## src/rtl/sccpu_dbg_pkg.sv

```systemverilog
// Shared types and constants for the sccomp register-file dump engine.
// The FSM states, header magic, cause codes and snapshot geometry live here.
package sccpu_dbg_pkg;

  typedef enum logic [2:0] {
    ST_IDLE  = 3'd0,
    ST_HDR   = 3'd1,
    ST_PCW   = 3'd2,
    ST_INW   = 3'd3,
    ST_FETCH = 3'd4,
    ST_SEND  = 3'd5,
    ST_DONE  = 3'd6
  } dump_state_e;

  localparam logic [15:0] HDR_MAGIC = 16'hD0D0;

  localparam logic [1:0] CAUSE_BP = 2'b01;
  localparam logic [1:0] CAUSE_WD = 2'b10;

  localparam int DUMP_WORDS  = 35;
  localparam int FIXED_WORDS = 3;
  localparam int RF_SEL_W    = 5;

  // Index of the final register word: 35 words minus header/pc/instr, zero-based.
  localparam logic [RF_SEL_W-1:0] LAST_SEL = RF_SEL_W'(DUMP_WORDS - FIXED_WORDS - 1);

  function automatic logic [31:0] make_header(input logic [1:0] cause);
    return {HDR_MAGIC, 14'b0, cause};
  endfunction

endpackage

```

## src/rtl/rf_dump_engine_if.sv

```systemverilog
// Word-stream handshake carrying the 35-word snapshot out of the dump engine.
// The engine is the master; whoever drains the snapshot is the slave.
interface rf_dump_engine_if;

  logic        out_valid;
  logic        out_ready;
  logic [31:0] out_data;
  logic        out_last;

  modport master (
    output out_valid,
    output out_data,
    output out_last,
    input  out_ready
  );

  modport slave (
    input  out_valid,
    input  out_data,
    input  out_last,
    output out_ready
  );

endinterface

```

## src/rtl/rf_dump_engine.sv

```systemverilog
// Debug initiator for sccomp: on breakpoint or watchdog it halts the CPU and
// streams header, PC, instruction and rf[0..31] over a valid/ready word port.
module rf_dump_engine
  import sccpu_dbg_pkg::*;
#(
  parameter int MAX_CYCLES = 1000
) (
  input  logic                clk,
  input  logic                rstn,
  input  logic [31:0]         pc,
  input  logic [31:0]         instr,
  input  logic                bp_en,
  input  logic [31:0]         bp_addr,
  input  logic                resume,
  output logic [RF_SEL_W-1:0] reg_sel,
  input  logic [31:0]         reg_data,
  output logic                cpu_halt,
  output logic                dump_done,
  rf_dump_engine_if.master    out_if
);

  localparam logic [15:0] WD_LIMIT = 16'(MAX_CYCLES);

  dump_state_e         state_q, state_d;
  logic [15:0]         cyc_q, cyc_d;
  logic [31:0]         pc_q, pc_d;
  logic [31:0]         in_q, in_d;
  logic [1:0]          cause_q, cause_d;
  logic [RF_SEL_W-1:0] sel_q, sel_d;
  logic [31:0]         rdata_q, rdata_d;

  logic        bp_hit;
  logic        wd_hit;
  logic        trigger;
  logic        word_acc;
  logic        valid;
  logic [31:0] data;
  logic        last;

  // Hits are only meaningful while idle; during a dump bp_en/bp_addr are ignored.
  always_comb begin
    bp_hit   = bp_en && (pc == bp_addr);
    wd_hit   = (cyc_q == WD_LIMIT);
    trigger  = (state_q == ST_IDLE) && (bp_hit || wd_hit);
    word_acc = valid && out_if.out_ready;
  end

  always_ff @(posedge clk or negedge rstn) begin
    if (!rstn) begin
      state_q <= ST_IDLE;
    end else begin
      state_q <= state_d;
    end
  end

  always_comb begin
    state_d = state_q;
    unique case (state_q)
      ST_IDLE:  if (trigger) state_d = ST_HDR;
      ST_HDR:   if (word_acc) state_d = ST_PCW;
      ST_PCW:   if (word_acc) state_d = ST_INW;
      ST_INW:   if (word_acc) state_d = ST_FETCH;
      ST_FETCH: state_d = ST_SEND;
      ST_SEND: begin
        if (word_acc) state_d = (sel_q == LAST_SEL) ? ST_DONE : ST_FETCH;
      end
      ST_DONE:  if (resume) state_d = ST_IDLE;
      default:  state_d = ST_IDLE;
    endcase
  end

  always_comb begin
    cyc_d   = cyc_q;
    pc_d    = pc_q;
    in_d    = in_q;
    cause_d = cause_q;
    sel_d   = sel_q;
    rdata_d = rdata_q;

    if (state_q == ST_IDLE && cyc_q != WD_LIMIT) begin
      cyc_d = cyc_q + 16'd1;
    end

    if (trigger) begin
      pc_d    = pc;
      in_d    = instr;
      cause_d = (wd_hit ? CAUSE_WD : 2'b00) | (bp_hit ? CAUSE_BP : 2'b00);
    end

    // rf[0] is architecturally zero, so never trust the read port for it.
    if (state_q == ST_FETCH) begin
      rdata_d = (sel_q == '0) ? 32'd0 : reg_data;
    end

    if (state_q == ST_SEND && word_acc) begin
      sel_d = (sel_q == LAST_SEL) ? '0 : sel_q + RF_SEL_W'(1);
    end

    if (state_q == ST_DONE && resume) begin
      cyc_d   = 16'd0;
      cause_d = 2'b00;
    end
  end

  always_ff @(posedge clk or negedge rstn) begin
    if (!rstn) begin
      cyc_q   <= 16'd0;
      pc_q    <= 32'd0;
      in_q    <= 32'd0;
      cause_q <= 2'b00;
      sel_q   <= '0;
      rdata_q <= 32'd0;
    end else begin
      cyc_q   <= cyc_d;
      pc_q    <= pc_d;
      in_q    <= in_d;
      cause_q <= cause_d;
      sel_q   <= sel_d;
      rdata_q <= rdata_d;
    end
  end

  // Outputs decode only registered state, so they hold steady under backpressure.
  always_comb begin
    valid = 1'b0;
    data  = 32'd0;
    last  = 1'b0;
    unique case (state_q)
      ST_HDR: begin
        valid = 1'b1;
        data  = make_header(cause_q);
      end
      ST_PCW: begin
        valid = 1'b1;
        data  = pc_q;
      end
      ST_INW: begin
        valid = 1'b1;
        data  = in_q;
      end
      ST_SEND: begin
        valid = 1'b1;
        data  = rdata_q;
        last  = (sel_q == LAST_SEL);
      end
      default: begin
        valid = 1'b0;
        data  = 32'd0;
        last  = 1'b0;
      end
    endcase
    cpu_halt  = (state_q != ST_IDLE) || trigger;
    dump_done = (state_q == ST_DONE);
  end

  assign reg_sel          = sel_q;
  assign out_if.out_valid = valid;
  assign out_if.out_data  = data;
  assign out_if.out_last  = last;

endmodule

```

## src/flat_wrapper.sv

```systemverilog
// flat-port wrapper written by rule: the top's interface ports become plain ports
module rf_dump_engine_flat import sccpu_dbg_pkg::*;
#(
  parameter int MAX_CYCLES = 1000
)
  (clk, rstn, pc, instr, bp_en, bp_addr, resume, reg_sel, reg_data, cpu_halt, dump_done, out_if_out_valid, out_if_out_data, out_if_out_last, out_if_out_ready);
  rf_dump_engine_if out_if_i ();
  input  logic clk;
  input  logic rstn;
  input  logic [31:0] pc;
  input  logic [31:0] instr;
  input  logic bp_en;
  input  logic [31:0] bp_addr;
  input  logic resume;
  output logic [RF_SEL_W-1:0] reg_sel;
  input  logic [31:0] reg_data;
  output logic cpu_halt;
  output logic dump_done;
  output wire logic [$bits(out_if_i.out_valid)-1:0] out_if_out_valid;
  output wire logic [$bits(out_if_i.out_data)-1:0] out_if_out_data;
  output wire logic [$bits(out_if_i.out_last)-1:0] out_if_out_last;
  input wire logic [$bits(out_if_i.out_ready)-1:0] out_if_out_ready;
  assign out_if_out_valid = out_if_i.out_valid;
  assign out_if_out_data = out_if_i.out_data;
  assign out_if_out_last = out_if_i.out_last;
  assign out_if_i.out_ready = out_if_out_ready;
  rf_dump_engine #(.MAX_CYCLES(MAX_CYCLES)) u_core (.clk(clk), .rstn(rstn), .pc(pc), .instr(instr), .bp_en(bp_en), .bp_addr(bp_addr), .resume(resume), .reg_sel(reg_sel), .reg_data(reg_data), .cpu_halt(cpu_halt), .dump_done(dump_done), .out_if(out_if_i));
endmodule
```

## config.mk

```make
export PLATFORM = asap7
export DESIGN_NAME = rf_dump_engine_flat
export DESIGN_NICKNAME = d
export VERILOG_FILES = /design/src/rtl/sccpu_dbg_pkg.sv /design/src/rtl/rf_dump_engine_if.sv /design/src/rtl/rf_dump_engine.sv /design/src/flat_wrapper.sv
export SDC_FILE = /design/constraint.sdc
export NUM_CORES = 1
export LEC_CHECK = 0
export BUFFER_PORTS_ARGS = -buffer_cell BUFx4_ASAP7_75t_R
export CAP_MARGIN = 20
export CORE_ASPECT_RATIO = 0.6
export CORE_MARGIN = 1
export CORE_UTILIZATION = 23
export CORNER = TC
export DETAILED_ROUTE_END_ITERATION = 12
export GPL_ROUTABILITY_DRIVEN = 0
export HOLD_SLACK_MARGIN = 3.0
export MAX_ROUTING_LAYER = M5
export PLACE_DENSITY = 0.5
export SLEW_MARGIN = 40
export SYNTH_ARGS = -nofsm -noshare
export SYNTH_HDL_FRONTEND = slang
export SYNTH_SLANG_ARGS = --single-unit
export TNS_END_PERCENT = 5
```

## constraint.sdc

```tcl
# times in ps, capacitances in fF
create_clock -name clk -period 420 [get_ports clk]
set_input_delay 42 -clock clk [delete_from_list [all_inputs] [get_ports clk]]
set_output_delay 42 -clock clk [all_outputs]
set_load 5 [all_outputs]
```

==> flow_summary.toml, run 1 <==
[drt]
ant_nets = 0
wirelength_um = 3270
wl_per_cell_um = 2.71
drc_errors = 0
drt-pass1-iter-count = 4
drt_iter0_markers = 262
avgViaCountPerCell = 6.86
vias = 8250

[placement]
numPortBuffers = 173
hpwl_um = 2460

[clock_tree]
clkTransAtPathRegs_ps = 12
cts_tree = "built"
clockRootBuffer = "BUFx8"
post-cts-setup-buffers = 0
htree_levels = 4
cts_inserted_buffers = 17
clk_latency_ps = 80
clock_sinks = 122
max-clock-path-buffers = 2

[synthesis]
ys_seq_area_frac = 0.452
yosysWarnings = 1
synth.largest_area_cell = "DFFASRHQNx1"
synth_flop_cell = "DFFASRHQNx1"
syn_avg_cell_area_um2 = 0.143
ys_seq_elements = 122
synthDominantCellAreaShare = 0.452
ys_types = 34
ys_top_cells_by_area = "DFFASRHQNx1, OR3x1, AO22x1, OA21x2, OAI22x1"
yosysMostFrequentCell = "DFFASRHQNx1"
async_reset_ff_frac = 1.00
synth_area_um2 = 102
synthTopCellsByCount = "DFFASRHQNx1, INVx1, OR3x1"
syn_inst = 713

[worst_setup_path]
reg2regPathDepth = 7
worstSetupEndpointType = "output port"
path_max_fanout = 19
ff2ff_setup_slack_ps = 54
arrival_ps = 361
cp-start-kind = "register"
worstSetupPathType = "register to output port"
required_ps = 378
r2r-start = "u_core.cyc_q[1]"
worstReg2RegEnd = "u_core.cyc_q[15]"

[min_path]
hold_class = "input port to asynchronous set/reset pin"

[die]
initial_core_util = 0.232
die_w_um = 29.2
die_h_um = 18.3
coreArea_um2 = 440
num_io_pins = 174
rows = 60
dieArea_um2 = 536

[sta]
worst_slew_pin_slew_ps = 177
setup_violations = 0
slew_viol_final = 0
fin_crit_sh = 0.959
skew_ps = 6.66
rsz0062_at_grt = "false"
finalHoldViolCount = 0
finalSetupTns_ps = 0
fmax_ghz = 2.48
hold-worst-slack_ps = 2.43
period_needed_ps = 403
relSlewSlack = 0.447

[finish]
syn_to_final_growth_pct = 35.2
drive_above_1_share = 0.392
finish.utilization = 0.314
layout.nets = 1173
diodes = 0

[grt]
groute.usage.overall = 0.0949
grt_pass1_vias = 7613
grt_pass1_wl_um = 4710
grt_max_degree = 67
grt.overflow.total = 0

[power]
p_leak_nw = 113
power_mw = 0.895
ir_worst_vdd_mv = 3.62
p_per_area_nw_per_um2 = 6470

[job]
maxCapViolations = 0

[run_status]
status = "finished clean"
==> how the worst max path moves through the flow <==
stage	from	end	slack [ps]	cells after the start
finish	u_core.state_q[1]	out_if_out_data[16]	17	5
detailed placement	pc[1]	u_core.pc_q[22]	36	9
global route	u_core.state_q[1]	out_if_out_data[16]	0.6	5
CTS	u_core.state_q[1]	out_if_out_data[16]	11	5
global placement	pc[30]	u_core.pc_q[19]	40	9
floorplan	u_core.cyc_q[1]	u_core.cyc_q[15]	77	7
==> area by class of cell <==
cell class                      instances  area (um2)
Fill cell                            2113         302
Multi-Input combinational cell        423        46.5
Sequential cell                       122        46.2
Timing Repair Buffer                  233        23.0
Clock buffer                           28        7.25
Tie cell                              122        5.34
Inverter                              121        5.32
Tap cell                              151        4.40
Clock inverter                          3       0.233
==> through the flow <==
step	area (um2)	cells	worst slack (ps)
after global routing	138	1203	0.556
after global placement	127	1131	40.1
final	138	1203	17.3
after CTS	138	1200	10.6
after floorplan	108	834	76.6
after detailed placement	127	1131	36.2
==> cell usage in the layout (no fill, tap or decap), drive strengths merged <==
| master | count |
|---|---|
| AO222 | 2 |
| OR4 | 14 |
| NOR3 | 1 |
| DFFASRHQN | 122 |
| AND3 | 10 |
| OR2 | 7 |
| AO31 | 1 |
| NAND2 | 8 |
| AND4 | 2 |
| BUF | 261 |
| TIEHI | 122 |
| AO21 | 36 |
| OR5 | 12 |
| AND2 | 42 |
| AND5 | 2 |
| AOI21 | 1 |
| NOR2 | 7 |
| AO32 | 3 |
| XOR2 | 27 |
| AO22 | 45 |
| OR3 | 77 |
| OAI21 | 20 |
| OA21 | 57 |
| XNOR2 | 8 |
| OAI22 | 39 |
| OA211 | 1 |
| AO221 | 1 |
| INV | 124 |
==> worst max-delay path: stages (launching register included) <==
cell and delay [ps]:
DFFASRHQNx1 65, INVx3 29, OR3x1 55, BUFx3 46
OAI22x1 27, BUFx4 37
==> repair_timing <==
item	4_1_cts	5_1_grt
hold buffers	38	1
endpoints found under the hold margin	67	1
gates resized for setup	0	1
endpoints found under the setup margin	0	10
==> registers in the layout, summed over array words and instances (netlist names) <==
signal / flops
u_core.state_q: 3
u_core.pc_q: 32
u_core.in_q: 32
u_core.reg_sel: 5
u_core.cyc_q: 16
u_core.rdata_q: 32
u_core.cause_q: 2
==> power breakdown <==
group | leakage, nW | internal [mW] | switching (mW)
Clock | 11.4 | 0.360 | 0.167
Sequential | 20.2 | 0.249 | 0.00794
Combinational | 81.4 | 0.0628 | 0.0484
==> metal layers <==
layer,up-vias,wire [um],GRT usage
M1,2981,-,-
M7,-,0,-
M5,0,176,0.0270
M6,0,0,-
M2,4654,1420,0.175
M3,453,1470,0.135
M4,162,200,0.0228
==> kinds of logic after synthesis <==
family	after synthesis	synth area share
XOR/XNOR	35	0.0549
buffers and inverters	167	0.0926
AO/OA/AOI/OAI	206	0.237
other	1	0.000428
AND/OR/NAND/NOR	182	0.163
flip-flops	122	0.452
No activity file was read; power rests on OpenSTA's default activity.
==> run 2, diff against run 1 <==
- CORE_UTILIZATION: 23 -> 40
- PLACE_DENSITY: 0.5 -> 0.71
==> run 2 against run 1 <==
Net effect:
- sequential power about the same
- via count up 2.2%
- critical path depth unchanged
- fmax up 0.28%
- cell count down 1.7%
- clock skew down 1.5 ps
- count of clock-buffer cells in the layout down 1
- critical path type unchanged
- largest cell class unchanged
==> flow_summary.toml, run 2 (synthesis gave the netlist of run 1 again) <==
[run_status]
status = "finished clean"

[clock_tree]
clockRootBuffer = "BUFx4"
cts_tree = "built"
max-clock-path-buffers = 2
cts_inserted_buffers = 17
clkTransAtPathRegs_ps = 14
htree_levels = 4
clk_latency_ps = 83
clock_sinks = 122

[drt]
wl_m4_um = 396
wl_per_cell_um = 2.40
ant_nets = 0
wl_m2_um = 1150
route.m3.wl_um = 1170
drt_iter0_markers = 228
vias = 8428
drc_errors = 0
drt-pass1-iter-count = 4
wirelength_um = 2840
avgViaCountPerCell = 7.12

[sta]
relSlewSlack = 0.489
setup_ws_ps = 18.4
skew_ps = 5.13
rsz0062_at_grt = "false"
slew_viol_final = 0
worst_slew_pin_slew_ps = 164
fin_crit_sh = 0.956
finalHoldViolCount = 0
period_needed_ps = 402
fmax_ghz = 2.49
finalSetupTns_ps = 0
setup_violations = 0

[worst_setup_path]
worstSetupPathType = "register to output port"
cp-start-kind = "register"
arrival_ps = 360
worstSetupEndpointType = "output port"
slowest_delay_ps = 68
cp_cell_sequence = "BUFx3, OR3x1, BUFx4f, OAI22x1, BUFx4"
required_ps = 378
path_max_fanout = 18
cp_top_family = "buffers and inverters"
ff2ff_setup_slack_ps = 55
crit_buf_inv = 3
cp_slowest_cell = "DFFASRHQNx1"

[power]
netSwitchingFraction = 0.258
p_sw_mw = 0.197
cell_internal_pwr_mw = 0.566
combPwrFrac = 0.156
ir_worst_vdd_mv = 2.54
p_leak_nw = 112
p_per_area_nw_per_um2 = 5530
p_seq_frac = 0.336
clkPwrFrac = 0.508

[finish]
finish.utilization = 0.551
drive_above_1_share = 0.415
most-common-layout-cells = "BUFx4, DFFASRHQNx1, TIEHIx1"
regArea_um2 = 46.2
final_common_cell = "BUFx4"
syn_to_final_growth_pct = 34.7
diodes = 0
multi_input_area_um2 = 46.6
nFillCells = 1282
top_regs = "u_core.in_q (32), u_core.pc_q (32), u_core.rdata_q (32)"
layout.nets = 1214

[die]
rows = 45
initial_core_util = 0.409
num_io_pins = 174
dieArea_um2 = 326
coreArea_um2 = 250
die_w_um = 22.6
die_h_um = 14.4

[grt]
grt.overflow.total = 0
groute.usage.overall = 0.138
grt_max_degree = 66
grt_pass1_wl_um = 4240
grt_pass1_vias = 7510

[placement]
hpwl_um = 2110
pre_cts_ws_ps = 41.2
numPortBuffers = 173

[min_path]
hold_class = "input port to register"

[job]
maxCapViolations = 0
-- run 2: changes by cell type in the layout (fill, tap and decap cells not counted), sizes merged --
cell / before / now
INV: 124 / 125
BUF: 261 / 301
-- run 2: through the flow --
step | power (mW) | hold WS, ps | std cells | area [um2]
global route | 0.784 | 3.07 | 1183 | 138
detailed placement | 0.367 | 44.8 | 1075 | 127
finish | 0.763 | 7.49 | 1183 | 138
global placement | 0.365 | 55.4 | 1073 | 126
floorplan | 0.311 | 20.8 | 834 | 108
CTS | 0.764 | 3.47 | 1176 | 137
-- run 2: area by class of cell --
class	instances	share of cell area
sequential	122	0.336
timing repair buffer	274	0.191
tie	122	0.0387
clock inverter	4	0.00212
inverter	121	0.0385
multi-input combinational	423	0.338
tap	90	0.0190
clock buffer	27	0.0370
-- run 2: timing repair --
action,CTS,global route
setup endpoints to repair,0,17
resized for setup,0,3
hold buffers,70,7
setup buffers,0,0
hold endpoints to repair,110,7
-- run 2: path summary, 6_finish.rpt --
check,depth (start not counted),start,end
setup / recovery,5,u_core.state_q[0],out_if_out_data[19]
hold / removal,4,pc[3],u_core.pc_q[3]
setup reg to reg,7,u_core.cyc_q[0],u_core.cyc_q[15]
hold reg to reg,1,u_core.pc_q[3],u_core.pc_q[3]
max in group asynchronous,6,rstn,u_core.in_q[28]
min in group asynchronous,4,rstn,u_core.rdata_q[9]
-- run 2: routing by layer --
| metal | share of wire | GRT usage | up-vias |
|---|---|---|---|
| M3 | 0.41 | 0.177 | 654 |
| M7 | 0 | - | - |
| M2 | 0.40 | 0.266 | 4587 |
| M4 | 0.14 | 0.0501 | 124 |
| M6 | 0 | - | 0 |
| M1 | - | - | 3063 |
| M5 | 0.045 | 0.0337 | 0 |
-- run 2: worst register-to-register path: cells and delay by family, from the launching register on --
kind	cells	stage delay, ps
flip-flops	1	76
AO/OA/AOI/OAI	1	31
XOR/XNOR	1	35
AND/OR/NAND/NOR	5	205
-- run 2: power by group through the flow --
stage	logic [mW]	clock network [mW]	registers, mW
6_report	0.119	0.388	0.256
4_1_cts	0.117	0.391	0.256
5_1_grt	0.124	0.403	0.257
2_1_floorplan	0.0512	0	0.259
3_5_place_dp	0.106	0	0.261
3_3_place_gp	0.104	0	0.261
